## src/rtl/lcv_div_pkg.sv

```systemverilog
// Shared types and helpers for the lcv_div_multi_cycle sequential divider.
// WIDTH is supported up to MAX_WIDTH bits.
package lcv_div_pkg;

    typedef enum logic [1:0] {
        ST_IDLE = 2'd0,
        ST_CALC = 2'd1,
        ST_FIX  = 2'd2,
        ST_DONE = 2'd3
    } div_state_t;

    localparam int MAX_WIDTH = 64;

    // Most-negative two's-complement value for a w-bit word, zero-extended to MAX_WIDTH.
    function automatic logic [MAX_WIDTH-1:0] most_neg(input int w);
        logic [MAX_WIDTH-1:0] v;
        v = '0;
        v[w-1] = 1'b1;
        return v;
    endfunction

    function automatic int cnt_width(input int w);
        return (w < 2) ? 1 : $clog2(w);
    endfunction

endpackage

```

## src/rtl/lcv_div_step.sv

```systemverilog
// One restoring-division iteration: shift {rem,quot} left and trial-subtract the divisor.
// Relies on rem < divisor on entry, so a clear bit WIDTH in the trial means no borrow.
module lcv_div_step #(
    parameter int WIDTH = 32
) (
    input  logic [WIDTH-1:0] i_rem,
    input  logic [WIDTH-1:0] i_quot,
    input  logic [WIDTH-1:0] i_divisor,
    output logic [WIDTH-1:0] o_rem,
    output logic [WIDTH-1:0] o_quot
);

    logic [WIDTH:0] w_rem_sh;
    logic [WIDTH:0] w_trial;
    logic           w_borrow;

    assign w_rem_sh = {i_rem, i_quot[WIDTH-1]};
    assign w_trial  = w_rem_sh - {1'b0, i_divisor};
    assign w_borrow = w_trial[WIDTH];

    assign o_rem  = w_borrow ? w_rem_sh[WIDTH-1:0] : w_trial[WIDTH-1:0];
    assign o_quot = {i_quot[WIDTH-2:0], ~w_borrow};

endmodule

```

## src/rtl/lcv_div_multi_cycle.sv

```systemverilog
// Multi-cycle restoring divider (DIV/DIVU/REM/REMU) with valid/ready on both sides.
// Optional macro LCV_DIV_FAST_SPECIAL_EN: divide-by-zero and overflow skip the iteration phase.
//
// state | meaning
// IDLE  | ready for a request, inp_ready=1
// CALC  | one restoring quotient bit per cycle, WIDTH cycles
// FIX   | sign correction and special-case overrides, results registered
// DONE  | result presented until outp_ready
module lcv_div_multi_cycle
    import lcv_div_pkg::*;
#(
    parameter int WIDTH = 32
) (
    input  logic             clk,
    input  logic             rst,
    input  logic             inp_valid,
    output logic             inp_ready,
    input  logic             inp_signed,
    input  logic [WIDTH-1:0] inp_a,
    input  logic [WIDTH-1:0] inp_b,
    output logic             outp_valid,
    input  logic             outp_ready,
    output logic [WIDTH-1:0] outp_quot,
    output logic [WIDTH-1:0] outp_rem,
    output logic             outp_div_by_zero
);

    localparam int               CW       = cnt_width(WIDTH);
    localparam logic [WIDTH-1:0] MOST_NEG = WIDTH'(most_neg(WIDTH));

    div_state_t       r_state;
    div_state_t       w_state_nxt;
    logic [CW-1:0]    r_cnt;
    logic [WIDTH-1:0] r_rem;
    logic [WIDTH-1:0] r_quot;
    logic [WIDTH-1:0] r_div;
    logic [WIDTH-1:0] r_a;
    logic             r_qneg;
    logic             r_rneg;
    logic             r_dbz;
    logic             r_ovf;
    logic [WIDTH-1:0] r_outp_quot;
    logic [WIDTH-1:0] r_outp_rem;
    logic             r_outp_valid;
    logic             r_outp_dbz;

    logic             w_accept;
    logic             w_a_neg;
    logic             w_b_neg;
    logic [WIDTH-1:0] w_a_mag;
    logic [WIDTH-1:0] w_b_mag;
    logic             w_dbz;
    logic             w_ovf;
    logic             w_skip_calc;
    logic [WIDTH-1:0] w_step_rem;
    logic [WIDTH-1:0] w_step_quot;
    logic [WIDTH-1:0] w_fix_quot;
    logic [WIDTH-1:0] w_fix_rem;

    assign inp_ready        = (r_state == ST_IDLE);
    assign w_accept         = inp_valid && inp_ready;
    assign w_a_neg          = inp_signed && inp_a[WIDTH-1];
    assign w_b_neg          = inp_signed && inp_b[WIDTH-1];
    assign w_a_mag          = w_a_neg ? -inp_a : inp_a;
    assign w_b_mag          = w_b_neg ? -inp_b : inp_b;
    assign w_dbz            = (inp_b == '0);
    assign w_ovf            = inp_signed && (inp_a == MOST_NEG) && (inp_b == '1);

    assign outp_valid       = r_outp_valid;
    assign outp_quot        = r_outp_quot;
    assign outp_rem         = r_outp_rem;
    assign outp_div_by_zero = r_outp_dbz;

`ifdef LCV_DIV_FAST_SPECIAL_EN
    assign w_skip_calc = w_dbz || w_ovf;
`else
    assign w_skip_calc = 1'b0;
`endif

    lcv_div_step #(.WIDTH(WIDTH)) u_step (
        .i_rem     (r_rem),
        .i_quot    (r_quot),
        .i_divisor (r_div),
        .o_rem     (w_step_rem),
        .o_quot    (w_step_quot)
    );

    // Overrides win over the iterated result, which is meaningless for these cases.
    always_comb begin
        w_fix_quot = r_qneg ? -r_quot : r_quot;
        w_fix_rem  = r_rneg ? -r_rem : r_rem;
        if (r_dbz) begin
            w_fix_quot = '1;
            w_fix_rem  = r_a;
        end else if (r_ovf) begin
            w_fix_quot = MOST_NEG;
            w_fix_rem  = '0;
        end
    end

    always_comb begin
        w_state_nxt = r_state;
        case (r_state)
            ST_IDLE: if (w_accept) w_state_nxt = w_skip_calc ? ST_FIX : ST_CALC;
            ST_CALC: if (r_cnt == '0) w_state_nxt = ST_FIX;
            ST_FIX:  w_state_nxt = ST_DONE;
            ST_DONE: if (outp_ready) w_state_nxt = ST_IDLE;
            default: w_state_nxt = ST_IDLE;
        endcase
    end

    always_ff @(posedge clk or negedge rst) begin
        if (!rst) r_state <= ST_IDLE;
        else      r_state <= w_state_nxt;
    end

    always_ff @(posedge clk or negedge rst) begin
        if (!rst) begin
            r_cnt        <= '0;
            r_rem        <= '0;
            r_quot       <= '0;
            r_div        <= '0;
            r_a          <= '0;
            r_qneg       <= 1'b0;
            r_rneg       <= 1'b0;
            r_dbz        <= 1'b0;
            r_ovf        <= 1'b0;
            r_outp_quot  <= '0;
            r_outp_rem   <= '0;
            r_outp_valid <= 1'b0;
            r_outp_dbz   <= 1'b0;
        end else begin
            case (r_state)
                ST_IDLE: begin
                    if (w_accept) begin
                        r_rem  <= '0;
                        r_quot <= w_a_mag;
                        r_div  <= w_b_mag;
                        r_a    <= inp_a;
                        r_qneg <= w_a_neg ^ w_b_neg;
                        r_rneg <= w_a_neg;
                        r_dbz  <= w_dbz;
                        r_ovf  <= w_ovf;
                        r_cnt  <= CW'(WIDTH - 1);
                    end
                end
                ST_CALC: begin
                    r_rem  <= w_step_rem;
                    r_quot <= w_step_quot;
                    if (r_cnt != '0) r_cnt <= r_cnt - CW'(1);
                end
                ST_FIX: begin
                    r_outp_quot  <= w_fix_quot;
                    r_outp_rem   <= w_fix_rem;
                    r_outp_dbz   <= r_dbz;
                    r_outp_valid <= 1'b1;
                end
                ST_DONE: begin
                    if (outp_ready) r_outp_valid <= 1'b0;
                end
                default: ;
            endcase
        end
    end

endmodule

```

## config.mk

```make
export PLATFORM = ihp-sg13g2
export DESIGN_NAME = lcv_div_multi_cycle
export DESIGN_NICKNAME = d
export VERILOG_FILES = /design/src/rtl/lcv_div_pkg.sv /design/src/rtl/lcv_div_step.sv /design/src/rtl/lcv_div_multi_cycle.sv
export SDC_FILE = /design/constraint.sdc
export NUM_CORES = 1
export LEC_CHECK = 0
export ABC_AREA = 1
export BUFFER_PORTS_ARGS = -buffer_cell sg13g2_buf_4
export CAP_MARGIN = 40
export CORE_UTILIZATION = 45
export DETAILED_ROUTE_END_ITERATION = 8
export SYNTH_ARGS = -nofsm -noshare
export SYNTH_HDL_FRONTEND = slang
export SYNTH_SLANG_ARGS = --single-unit
```

## constraint.sdc

```tcl
create_clock -name clk -period 3.6 [get_ports clk]
set_input_delay 0.36 -clock clk [delete_from_list [all_inputs] [get_ports clk]]
set_output_delay 0.36 -clock clk [all_outputs]
set_load 0.005 [all_outputs]
```

# Word-level counts from Yosys, hierarchy flattened
# Index checks and enable logic that the tools add are counted.
word_totals:
  reg_bits: 205
  output_inout_bits: 67
  in_bits: 69
classes:
  n_mux: 22
  bitwise: 2
  n_eq_ne: 9
  reduce_logical: 16
  add_sub_neg: 6
ops:
  columns: ["operator", "n"]
  rows:
  - ["32-bit 2-to-1 mux", 11]
  - ["32-bit negator", 4]
  - ["32-bit one-hot mux with 2 select lines", 2]
  - ["32-bit == test (second input constant)", 2]
  - ["33-bit by 32-bit subtractor with 33-bit output", 1]
  - ["32-bit zero test", 1]
  - ["5-bit 2-to-1 mux", 2]
  - ["5-bit one-hot mux with 2 select lines", 1]
  - ["2-bit one-hot mux with 4 select lines", 1]
  - ["2-bit 2-to-1 mux", 3]
  - ["2-bit != test (second input constant)", 3]
  - ["2-bit AND reduction", 3]
  - ["3-bit AND reduction", 2]
  - ["1-bit logical AND", 5]
  - ["5-bit zero test", 1]
  - ["5-bit nonzero test", 1]
  - ["5-bit by 1-bit subtractor with 5-bit output (second input constant)", 1]
  - ["2-bit == test (second input constant)", 2]
  - ["2-bit nonzero test", 2]
  - ["2-bit by 1-bit == test with 1-bit output (second input constant)", 1]
  - ["2-bit zero test", 1]
  - ["2-bit by 1-bit != test with 1-bit output (second input constant)", 1]
  - ["1-bit one-hot mux with 2 select lines", 1]
  - ["1-bit 2-to-1 mux", 1]
  - ["2 further kinds", 2]

# Longest topological paths before layout
# Gate-level depths: netlist (run 1).
logic_depth:
  ltp_word: 4
  ltp_mapped: 42

# Modules after synthesis
# A second synthesis (run 1) with hierarchy kept.
hier_totals:
  hier_cells: 1735
  area_unflattened_um2: 23666.8
by_module_without_submodules:
  columns: ["mod", "seq_area_each_um2", "cells_per_inst", "n_inst", "area_each_um2"]
  rows:
  - ["lcv_div_multi_cycle", 10042.7, 1352, 1, 20132.8]
  - ["lcv_div_step", 0.0, 383, 1, 3534.0]

# Worst setup path after synthesis (run 1)
# Ideal clock, no wire load.
synth_timing:
  kind: "input -> register"
  from: "input port inp_b[1]"
  to: "register r_div[31]"
  arrival_ns: 2.765
  setup_slack_ns: 0.705
  path_stages: 31
  setup_ns: 0.130
  required_ns: 3.470
  path_cell_list: "inv_1 > nand3b_1 > nand2b_1 > nor3_1 > nand3b_1 > nand2b_1 > nor2_1 > inv_1 > nor3_2 > nand2b_2 > nor3_1 > inv_1 > nor3_2 > nand2b_1 > nor2_1 > inv_1 > nor2_2 > inv_1 > nor3_1 > nand2b_1 > nor2_1 > inv_1 > nor2_2 > inv_1 > nor3_1 > nand2b_2 > nor3_2 > inv_1 > o21ai_1 > nand3_1 > o21ai_1"
synth_between:
  elab_chain_cells: 2
synth_rtl:
  columns: ["element", "line", "source"]
  rows:
  - ["start, declared", "lcv_div_multi_cycle.sv:20", "input logic [WIDTH-1:0] inp_b,"]
  - ["32-bit negator", "lcv_div_multi_cycle.sv:65", "assign w_b_mag = w_b_neg ? -inp_b : inp_b;"]
  - ["32-bit 2-to-1 mux", "lcv_div_multi_cycle.sv:65", null]
  - ["end signal, assigned", "lcv_div_multi_cycle.sv:138", "r_div <= w_b_mag;"]
  - ["end, declared", "lcv_div_multi_cycle.sv:36", "logic [WIDTH-1:0] r_div;"]
# Every way passes these cells.
# A chain may end at the register's enable or synchronous reset.

# Final worst setup path (run 1)
layout_timing:
  from: "register r_rem[0]"
  to: "register r_rem[13]"
layout_between:
  elab_chain_cells: 3
layout_rtl:
  columns: ["element", "line", "source"]
  rows:
  - ["start, declared", "lcv_div_multi_cycle.sv:34", "logic [WIDTH-1:0] r_rem;"]
  - ["start signal, assigned", "lcv_div_multi_cycle.sv:148", "r_rem <= w_step_rem;"]
  - ["33-bit by 32-bit subtractor with 33-bit output", "lcv_div_step.sv:18", "assign w_trial = w_rem_sh - {1'b0, i_divisor};"]
  - ["32-bit 2-to-1 mux", "lcv_div_step.sv:21", "assign o_rem = w_borrow ? w_rem_sh[WIDTH-1:0] : w_trial[WIDTH-1:0];"]
  - ["32-bit one-hot mux with 2 select lines", "lcv_div_multi_cycle.sv:133", "case (r_state)"]
# Every way passes these cells.

==> results of run 1 <==
how the worst min path moves through the flow:
stage / from / end / slack (ns)
after floorplan: r_a[0] / r_a[0] / 0.27
after global placement: r_a[12] / r_a[12] / 0.28
after detailed placement: r_a[10] / r_a[10] / 0.29
after CTS: inp_b[0] / r_div[0] / 0.23
after global routing: inp_a[29] / r_a[29] / 0.22
final: inp_a[5] / r_a[5] / 0.25
kinds of logic (layout without fill, tap and decap cells):
kind of cell | count (synthesis) | after routing
and+or+nand+nor | 594 | 594
AOI/OAI and AO/OA | 432 | 432
buffers and inverters | 288 | 559
DFF | 205 | 205
xor gates and xnor gates | 110 | 110
muxes | 6 | 6
cell usage after synthesis:
cell	count	share of area (%)
buf_16	1	0.20
inv_4	1	0.047
o21ai_1	248	9.7
inv_2	20	0.63
buf_1	57	1.8
a21oi_1	122	4.8
dlygate4sd2_1	3	0.19
buf_8	26	2.7
nand2_1	236	7.4
nand3b_1	12	0.66
nor3_1	10	0.39
nand2_2	21	0.99
a22oi_1	57	2.7
a21oi_2	1	0.063
buf_4	10	0.63
nand3_1	119	4.7
inv_1	170	4.0
a21o_1	4	0.22
xor2_1	15	0.94
nor2_1	110	3.5
dfrbpq_1	205	43
xnor2_1	95	6.0
nor4_1	2	0.094
nand4_1	10	0.47
nor3_2	12	0.85
nor2b_1	6	0.24
nand2b_2	2	0.13
mux2_1	6	0.47
nand2b_1	33	1.3
nor2_2	21	0.99
metal layers:
layer | track usage (%) | wire length [um]
Metal2 | 20.2 | 23800
Metal3 | 15.0 | 22000
Metal4 | 0.0126 | 963
Metal5 | 0 | 0
power by group:
part | switching (mW) | internal [mW]
sequential | 0.589 | 4.56
combinational | 2.29 | 1.86
clock | 0.661 | 1.24
total | 3.54 | 7.66
critical path, delay by kind of cell, from the launching register on:
| family | cells | cell delay (ns) |
|---|---|---|
| simple gates | 14 | 1.03 |
| buf+inv | 26 | 1.70 |
| flops | 1 | 0.20 |
| compound gates | 4 | 0.34 |
sequential cells by signal, summed over array words and instances, names as in the netlist:
signal and count:
r_a 32, r_dbz 1, r_ovf 1, r_state 2, outp_valid 1, r_qneg 1, r_quot 32, r_rneg 1
outp_rem 32, outp_div_by_zero 1, r_rem 32, outp_quot 32, r_cnt 5, r_div 32
repair_timing:
item,CTS,global route
hold buffers,0,0
gates resized for setup,0,34
setup buffers,0,60
setup endpoints to repair,0,38
hold endpoints to repair,0,0
layout make-up:
| type | instances | area share, % |
|---|---|---|
| Multi-Input combinational cell | 1142 | 40.3 |
| Sequential cell | 205 | 37.4 |
| Timing Repair Buffer | 334 | 13.0 |
| Clock buffer | 34 | 5.26 |
| Inverter | 191 | 4.05 |
stage by stage:
stage / setup WS [ns] / instances / TNS (ns)
final: 0.193 / 1906 / 0
after global routing: -0.103 / 1906 / -0.381
after CTS: 0.204 / 1847 / 0
after detailed placement: 0.118 / 1813 / 0
after global placement: 0.220 / 1813 / 0
after floorplan: 0.705 / 1635 / 0
==> summary.md, run 1 <==
| Metric | Value |
|---|---|
| Peak Freq | 294 MHz |
| Post-synthesis mux area share | 0.471% |
| Share of cells above drive strength 1 | 14.4% |
| First-pass GRT wire length | 71900 um |
| Slew margin rel. | 84.1% |
| Status | completed |
| Reg2reg path depth | 44 |
| Cts bufs inserted | 31 |
| Critical Path Start | r_rem[0] |
| Setup CP Type | register to register |
| Final critical-path share of the clock period | 94.6% |
| Crit Path Max Fanout | 6 |
| Largest family of logic cells by synthesized area | simple AND/OR/NAND/NOR gates |
| PortBufs | 135 |
| Critical path launch point type | register |
| Core Area | 50400 um2 |
| Via Count | between 10000 and 15000 |
| DRC | 0 |
| I/O Pins | 136 |
| HP Class | primary input to register |
| Skew-Pair Late Insertion Delay | 0.30 ns |
| Multi-input logic area | 10800 um2 |
| Worst R2R End | r_rem[13] |
| Simple-Gate Fraction of Synth Area | around 22% |
| Initial antenna violation count | 0 |
| Fillcell total | 2902 |
| Tap Count | 0 |
| Hold Crit Depth | 3 |
| Pins over their fanout limit | 0 |
| Number of distinct library cells after synthesis | 30 |
| Nets | 1974 |
| Synth Register Bits | 205 |
| Ant diodes | 0 |
| Crit. End Element | register |
| Die area | 68500 um2 |
| Initial DRC count | 537 |
| CP max stage delay | 0.20 ns |
| Setup Skew | just under 0.007 ns |
| Vias in the first global route | roughly 11000 |
| Sequential cell area fraction in the yosys report | 43.4% |
| Compound-Gate Fraction of Synth Area | 17.5% |
| First-pass DRT Iterations | 4 |
| Placed inst area | ~25000 um2 |
| WL final | 46700 um |
| Worst reg2reg startpoint | r_rem[0] |
| Synthesized instance count | 1635 |
| Routed WL per cell | 24.5 um |
| Starting Density | 45.9% |
| Fin Hold WS | 0.253 ns |
| Final Max Tran Viols | 0 |
| Worst-path clk slew | roughly 0.030 ns |
| Yosys warning count | 1 |
| Syn Nets | ~1700 |
| Number of H-tree levels | 2 |
| FF/Latch Area | 10000 um2 |
| Tightest Pin Transition | 0.398 ns |
| Die Y | 262 um |
| Max clock buf depth | 3 |
| Die Width | between 200 and 300 um |
| Setup violators final | 0 |
| Grt ovf | 0 |
| Crit path arrival time | between 3 and 4 ns |
| Top cell by count, worst path | buf_1 |
| Finished Core Util | between 50% and 60% |
| Netlist Area Pre-Place | 23100 um2 |
| Commonest cells after routing, fill and taps aside | o21ai_1, nand2_1, dfrbpq_1 |
| All-layer global routing usage | slightly below 9% |
| Routed Antenna Nets | 0 |
| Most common cell after layout, fill and taps aside | o21ai_1 |
| Slowest CP cell | dfrbpq_2 |
| Placer congestion estimate | 0.504 |
| Tot Pwr | 11.2 mW |
| Hpwl dp | between 30000 and 40000 um |
| Max VDD drop | 10.7 mV |
| Critical path required time | between 3 and 4 ns |
| Area delta synth->final | 16.0% |
| Design Area, Final | 26800 um2 |
| Worst Setup EP | r_rem[13] |
| Final hold viol count | 0 |
| Mean Syn Cell Area | 14.1 um2 |
| Largest net degree at the start of global routing | 9 |
| CTS Sinks | 205 |
| Xor and xnor area share after synthesis | 6.90% |
| Clock Root Buffer | buf_8 |
| Worst reg-to-reg setup slack | 0.19 ns |
| Via density | 5.99 |
| Number of max-cap violations | 0 |
| FP Rows | 59 |
| RSZ-0062 raised after global routing | true |
| Power Density | 417 nW/um2 |
| TritonCTS clock tree | built |
| Fin crit period | 3.41 ns |
| Leak | 1630 nW |
(Power assumes the default switching activity.)
==> run 2: changes to the inputs <==
Clock period 3.6 ns to 4.4 ns, I/O delays scaled along.
==> run 2 against run 1 <==
Routed wire length fell by 0.57%; core utilization is 1.2 points lower; first-iteration DRC count is 16% higher; critical endpoint is now r_rem[15]; largest cell class unchanged; largest power group unchanged.
==> summary.md, run 2 (synthesized netlist as in run 1, its figures left out) <==
| Metric | Value |
|---|---|
| Status | completed (unchanged) |
| Power Density | 340 nW/um2 (was 417 nW/um2) |
| Critical path required time | 4.57 ns (was 3.78 ns) |
| Final Max Tran Viols | 0 (unchanged) |
| Commonest cells after routing, fill and taps aside | o21ai_1, nand2_1, dfrbpq_1 (unchanged) |
| # hold bufs at CTS | 0 (unchanged) |
| Max VDD drop | 9.53 mV (was 10.7 mV) |
| Post-CTS Setup Inserts | 0 (unchanged) |
| Slew margin rel. | 84.8% (was 84.1%) |
| FP Rows | 59 (unchanged) |
| Nets | 1910 (was 1974) |
| Top cell by count, worst path | nand2_1 (was buf_1) |
| Setup Skew | 0.0120 ns (was 0.00683 ns) |
| Post-CTS sizing | 0 (unchanged) |
| Final hold viol count | 0 (unchanged) |
| PortBufs | 135 (unchanged) |
| Setup CP Type | register to register (unchanged) |
| CP max stage delay | 0.24 ns (was 0.20 ns) |
| Multi-input logic area | 10700 um2 (was 10800 um2) |
| Setup violators final | 0 (unchanged) |
| Largest net degree at the start of global routing | 9 (unchanged) |
| Via density | 6.12 (was 5.99) |
| HP Class | register to register (was primary input to register) |
| First-pass DRT Iterations | 5 (was 4) |
| First-pass GRT wire length | 72900 um (was 71900 um) |
| Pins over their fanout limit | 0 (unchanged) |
| Number of H-tree levels | 2 (unchanged) |
| I/O Pins | 136 (unchanged) |
| Area delta synth->final | 13.4% (was 16.0%) |
| Clock Root Buffer | buf_8 (unchanged) |
| Fin crit period | 3.59 ns (was 3.41 ns) |
| Die Y | 262 um (unchanged) |
| Tightest Pin Transition | 0.381 ns (was 0.398 ns) |
| Crit path arrival time | 3.77 ns (was 3.59 ns) |
| Number of max-cap violations | 0 (unchanged) |
| Placer congestion estimate | 0.502 (was 0.504) |
| Metal4 wire length | 1150 um (was 963 um) |
| Reg2reg path depth | 42 (was 44) |
| Ant diodes | 0 (unchanged) |
| CTS Sinks | 205 (unchanged) |
| Share of cells above drive strength 1 | 13.4% (was 14.4%) |
| Post-Place Cells | 1808 (was 1813) |
| Critical path launch point type | register (unchanged) |
| Skew-Pair Late Insertion Delay | 0.31 ns (was 0.30 ns) |
| Vias in the first global route | 11217 (was 11252) |
| Die Width | 262 um (unchanged) |
| Crit. End Element | register (unchanged) |
| Layout Cells excl Fill | 1842 (was 1906) |
| Tap Count | 0 (unchanged) |
| RSZ-0062 raised after global routing | false (was true) |
| Initial DRC count | 624 (was 537) |
| Worst-path clk slew | 0.03 ns (about the same) |
| Grt ovf | 0 (unchanged) |
| Peak Freq | 278 MHz (was 294 MHz) |
| Total negative setup slack | 0 ns (unchanged) |
| WL final | 46500 um (was 46700 um) |
| Leak | 1660 nW (was 1630 nW) |
| Most common cell after layout, fill and taps aside | o21ai_1 (unchanged) |
| Routed Antenna Nets | 0 (unchanged) |
| Routed WL per cell | 25.2 um (was 24.5 um) |
| Initial antenna violation count | 0 (unchanged) |
| Hpwl dp | 38300 um (was 37500 um) |
| Fillcell total | 2934 (was 2902) |
| Metal2 WL | 23400 um (was 23800 um) |
| Final critical-path share of the clock period | 81.6% (was 94.6%) |
| Die area | 68500 um2 (unchanged) |
| Hold Crit Depth | 2 (was 3) |
| TritonCTS clock tree | built (unchanged) |
| Metal3 wire length | 22000 um (about the same) |
| Via Count | 11273 (was 11422) |
| Starting Density | 45.9% (unchanged) |
| Cts bufs inserted | 31 (unchanged) |
| Slowest CP cell | dfrbpq_1 (was dfrbpq_2) |
| All-layer global routing usage | 8.81% (was 8.68%) |
| DRC | 0 (unchanged) |
| Max clock buf depth | 3 (unchanged) |
| Core Area | 50400 um2 (unchanged) |
| Crit Path Max Fanout | 8 (was 6) |
| FF/Latch Area | 10000 um2 (about the same) |
-- run 2: cell types whose count changed in the layout (fill, tap and decap cells not counted), sizes merged --
| cell | previous run | this run |
|---|---|---|
| buf | 368 | 304 |
-- run 2: through the flow --
| step | hold WS, ns | util, % | worst slack, ns | total power, mW | instance area, um2 |
|---|---|---|---|---|---|
| after floorplan | 0.268 | - | 1.43 | 6.55 | 23100 |
| after global placement | 0.282 | 49.2 | 0.853 | 7.28 | 24800 |
| after detailed placement | 0.284 | 49.2 | 0.808 | 7.35 | 24800 |
| after CTS | 0.292 | 52.0 | 0.843 | 8.92 | 26200 |
| after global routing | 0.303 | 52.0 | 0.337 | 9.47 | 26200 |
| final | 0.292 | 52.0 | 0.808 | 8.91 | 26200 |
-- run 2: layout make-up --
class | count | area share (%)
Multi-Input combinational cell | 1142 | 41.0
Sequential cell | 205 | 38.3
Timing Repair Buffer | 270 | 11.2
Clock buffer | 34 | 5.38
Inverter | 191 | 4.12
-- run 2: final timing paths --
kind	slack [ns]	from	to
worst max register to register	0.81	r_rem[0]	r_rem[15]
worst min-delay path	0.29	r_a[6]	r_a[6]
max in group asynchronous	2.89	rst	r_div[26]
worst min register to register	0.29	r_a[6]	r_a[6]
worst max-delay path	0.81	r_rem[0]	r_rem[15]
min in group asynchronous	0.35	rst	r_quot[12]
-- run 2: power breakdown --
part / switching, mW / total (mW) / internal (mW)
Combinational: 1.81 / 3.15 / 1.34
Sequential: 0.473 / 4.20 / 3.73
Clock: 0.543 / 1.56 / 1.02
Total: 2.82 / 8.91 / 6.08
-- run 2: worst max-delay path: cells and delay by family (launching register included) --
family,cells,cell delay [ns]
buffers and inverters,3,0.35
DFF,1,0.24
AOI/OAI and AO/OA,2,0.16
and+or+nand+nor,37,2.69
-- run 2: routing by layer --
layer | global-route usage, % | share of wire, %
Metal3 | 14.9 | 47
Metal5 | 0 | 0.0022
Metal2 | 20.7 | 50
Metal4 | 0.132 | 2.5
==> run 3: changes to the inputs <==
Settings changed: PLACE_DENSITY set to 0.67.
Clock period 4.4 ns to 3.04 ns, I/O delays scaled along.
==> run 3 against run 2 <==
The run now ends with setup timing unresolved; sequential share of layout area is 4.1 points lower; critical path depth is 1 lower; worst hold slack lost 0.11 ns; critical endpoint is now r_rem[17]; clock power rose by 45%; maximum frequency up 5.4%; sequential power grew 45%; global-route usage increased by 1.3 points; clock skew increased by 0.00096 ns; flip-flop and latch count unchanged; non-clock buffer count up 381; register-to-register slack got worse by 1.2 ns; die area unchanged.
==> summary.md, run 3 (synthesized netlist as in run 1, its figures left out) <==
| Metric | Value |
|---|---|
| Slowest CP cell | dfrbpq_2 (was dfrbpq_1) |
| Routed WL per cell | 24.4 um (was 25.2 um) |
| Max clock buf depth | 3 (unchanged) |
| Routed Antenna Nets | 0 (unchanged) |
| All-layer global routing usage | 10.1% (was 8.81%) |
| Fin crit period | 3.41 ns (was 3.59 ns) |
| # hold bufs at CTS | 0 (unchanged) |
| Seq pwr share | 41.9% (was 47.1%) |
| Initial antenna violation count | 0 (unchanged) |
| Critical path required time | 3.23 ns (was 4.57 ns) |
| Crit Path Max Fanout | 3 (was 8) |
| Critical path launch point type | register (unchanged) |
| Layout Cells excl Fill | 2223 (was 1842) |
| Setup violators final | 37 (was 0) |
| Commonest cells after routing, fill and taps aside | buf_1, o21ai_1, dfrbpq_1 (was o21ai_1, nand2_1, dfrbpq_1) |
| Die Y | 262 um (unchanged) |
| Core Area | 50400 um2 (unchanged) |
| Design Area, Final | 29400 um2 (was 26200 um2) |
| CP max stage delay | 0.19 ns (was 0.24 ns) |
| Hold Crit Depth | 3 (was 2) |
| Final Max Tran Viols | 0 (unchanged) |
| Vias in the first global route | 12806 (was 11217) |
| Sw Pwr | 4.82 mW (was 2.82 mW) |
| First-pass GRT wire length | 83400 um (was 72900 um) |
| Slew margin rel. | 82.3% (was 84.8%) |
| Via density | 5.99 (was 6.12) |
| Peak Freq | 294 MHz (was 278 MHz) |
| First-pass DRT Iterations | 5 (unchanged) |
| Via Count | 13315 (was 11273) |
| DRC | 0 (unchanged) |
| Tightest Pin Transition | 0.444 ns (was 0.381 ns) |
| Setup Skew | 0.0129 ns (was 0.0120 ns) |
| FP Rows | 59 (unchanged) |
| Metal3 wire length | 23500 um (was 22000 um) |
| HP Class | primary input to register (was register to register) |
| Number of max-cap violations | 0 (unchanged) |
| Crit. End Element | register (unchanged) |
| Share of cells above drive strength 1 | 14.5% (was 13.4%) |
| Crit path arrival time | 3.59 ns (was 3.77 ns) |
| Fillcell total | 2744 (was 2934) |
| Most common cell after layout, fill and taps aside | buf_1 (was o21ai_1) |
| Metal4 wire length | 3250 um (was 1150 um) |
| Pins over their fanout limit | 0 (unchanged) |
| Failing checks | setup timing |
| Grt ovf | 0 (unchanged) |
| Cts bufs inserted | 31 (unchanged) |
| Final critical-path share of the clock period | 112% (was 81.6%) |
| Leak | 1500 nW (was 1660 nW) |
| Placer congestion estimate | 0.504 (was 0.502) |
| Internal cell power | 9.75 mW (was 6.08 mW) |
| Part of the power in the clock network | 15.5% (was 17.5%) |
| PortBufs | 135 (unchanged) |
| Starting Density | 45.9% (unchanged) |
| Status | finished, violations left (was completed) |
| Die area | 68500 um2 (unchanged) |
| Die Width | 262 um (unchanged) |
| Worst-path clk slew | 0.03 ns (about the same) |
| CTS Sinks | 205 (unchanged) |
| Final hold viol count | 0 (unchanged) |
| Nets | 2291 (was 1910) |
| Top cell by count, worst path | buf_1 (was nand2_1) |
| Clock Root Buffer | buf_8 (unchanged) |
| Combinational power share | 42.6% (was 35.3%) |
| WL final | 54200 um (was 46500 um) |
| Ant diodes | 0 (unchanged) |
| Setup CP Type | register to register (unchanged) |
| Placed inst area | 25800 um2 (was 24800 um2) |
| TritonCTS clock tree | built (unchanged) |
| Max VDD drop | 18.2 mV (was 9.53 mV) |
| I/O Pins | 136 (unchanged) |
| Post-Place Cells | 1935 (was 1808) |
| Reg2reg path depth | 41 (was 42) |
| Largest net degree at the start of global routing | 9 (unchanged) |
| Skew-Pair Late Insertion Delay | 0.31 ns (about the same) |
| Tap Count | 0 (unchanged) |
| Initial DRC count | 921 (was 624) |
| Number of H-tree levels | 2 (unchanged) |
| Metal2 WL | 27400 um (was 23400 um) |
| Top sig layer | Metal5 (unchanged) |
| PnR worst setup slack | -0.367 ns (was 0.808 ns) |
| Power Density | 496 nW/um2 (was 340 nW/um2) |
| Area delta synth->final | 26.9% (was 13.4%) |
| Switching part of the total | 33.1% (was 31.7%) |
| Hpwl dp | 39500 um (was 38300 um) |
| RSZ-0062 raised after global routing | true (was false) |
[run 3: cell types whose count changed in the layout (fill, tap and decap cells not counted), sizes merged]
cell  before  now
buf      304  685
[run 3: worst max-delay path, delay by kind of cell (launching register included)]
family | cells | cell delay, ns
and+or+nand+nor | 18 | 1.49
DFF | 1 | 0.19
AOI/OAI and AO/OA | 4 | 0.31
buffers and inverters | 19 | 1.29
[run 3: layer usage]
metal | up-vias | global-route usage, %
Metal1 | 6743 | -
Metal2 | 6027 | 24.8
Metal3 | 541 | 15.6
Metal4 | 4 | 0.912
Metal5 | - | 0
[run 3: cell type report]
| cell class | count | area, um2 | area share [%] |
|---|---|---|---|
| sequential | 205 | 10100 | 34.2 |
| clock buffer | 34 | 1410 | 4.81 |
| timing repair buffer | 651 | 5850 | 19.9 |
| inverter | 191 | 1080 | 3.69 |
| multi-input combinational | 1142 | 11000 | 37.3 |
[run 3: power groups by stage]
stage | Sequential (mW) | Clock (mW) | Combinational, mW
5_1_grt | 6.22 | 2.37 | 6.87
3_3_place_gp | 6.09 | 0 | 4.74
6_report | 6.10 | 2.26 | 6.21
4_1_cts | 6.09 | 2.27 | 5.65
3_5_place_dp | 6.11 | 0 | 4.87
2_1_floorplan | 5.82 | 0 | 3.66
[run 3: timing repair]
action / CTS / global route
resized for setup: 17 / 53
setup buffers: 211 / 61
pin swaps: 7 / 32
setup endpoints to repair: 33 / 58
[run 3: worst paths after layout]
path,start,end,slack (ns)
worst max register to register,r_rem[0],r_rem[17],-0.37
min in group asynchronous,rst,r_a[2],0.22
worst min-delay path,inp_b[31],r_div[31],0.19
max in group asynchronous,rst,outp_rem[23],1.91
worst max-delay path,r_rem[0],r_rem[17],-0.37
worst min register to register,r_a[11],r_a[11],0.29
[run 3: per-stage QoR]
| step | setup TNS (ns) | setup WS [ns] | utilization (%) | power (mW) | hold WS (ns) |
|---|---|---|---|---|---|
| after detailed placement | -4.99 | -0.241 | 51.1 | 11.0 | 0.286 |
| after CTS | -0.0726 | -0.0196 | 57.1 | 14.0 | 0.172 |
| after floorplan | 0 | 0.194 | - | 9.48 | 0.268 |
| after global routing | -22.65 | -0.658 | 58.2 | 15.5 | 0.173 |
| final | -9.90 | -0.367 | 58.2 | 14.6 | 0.186 |
| after global placement | -1.29 | -0.221 | 51.1 | 10.8 | 0.281 |
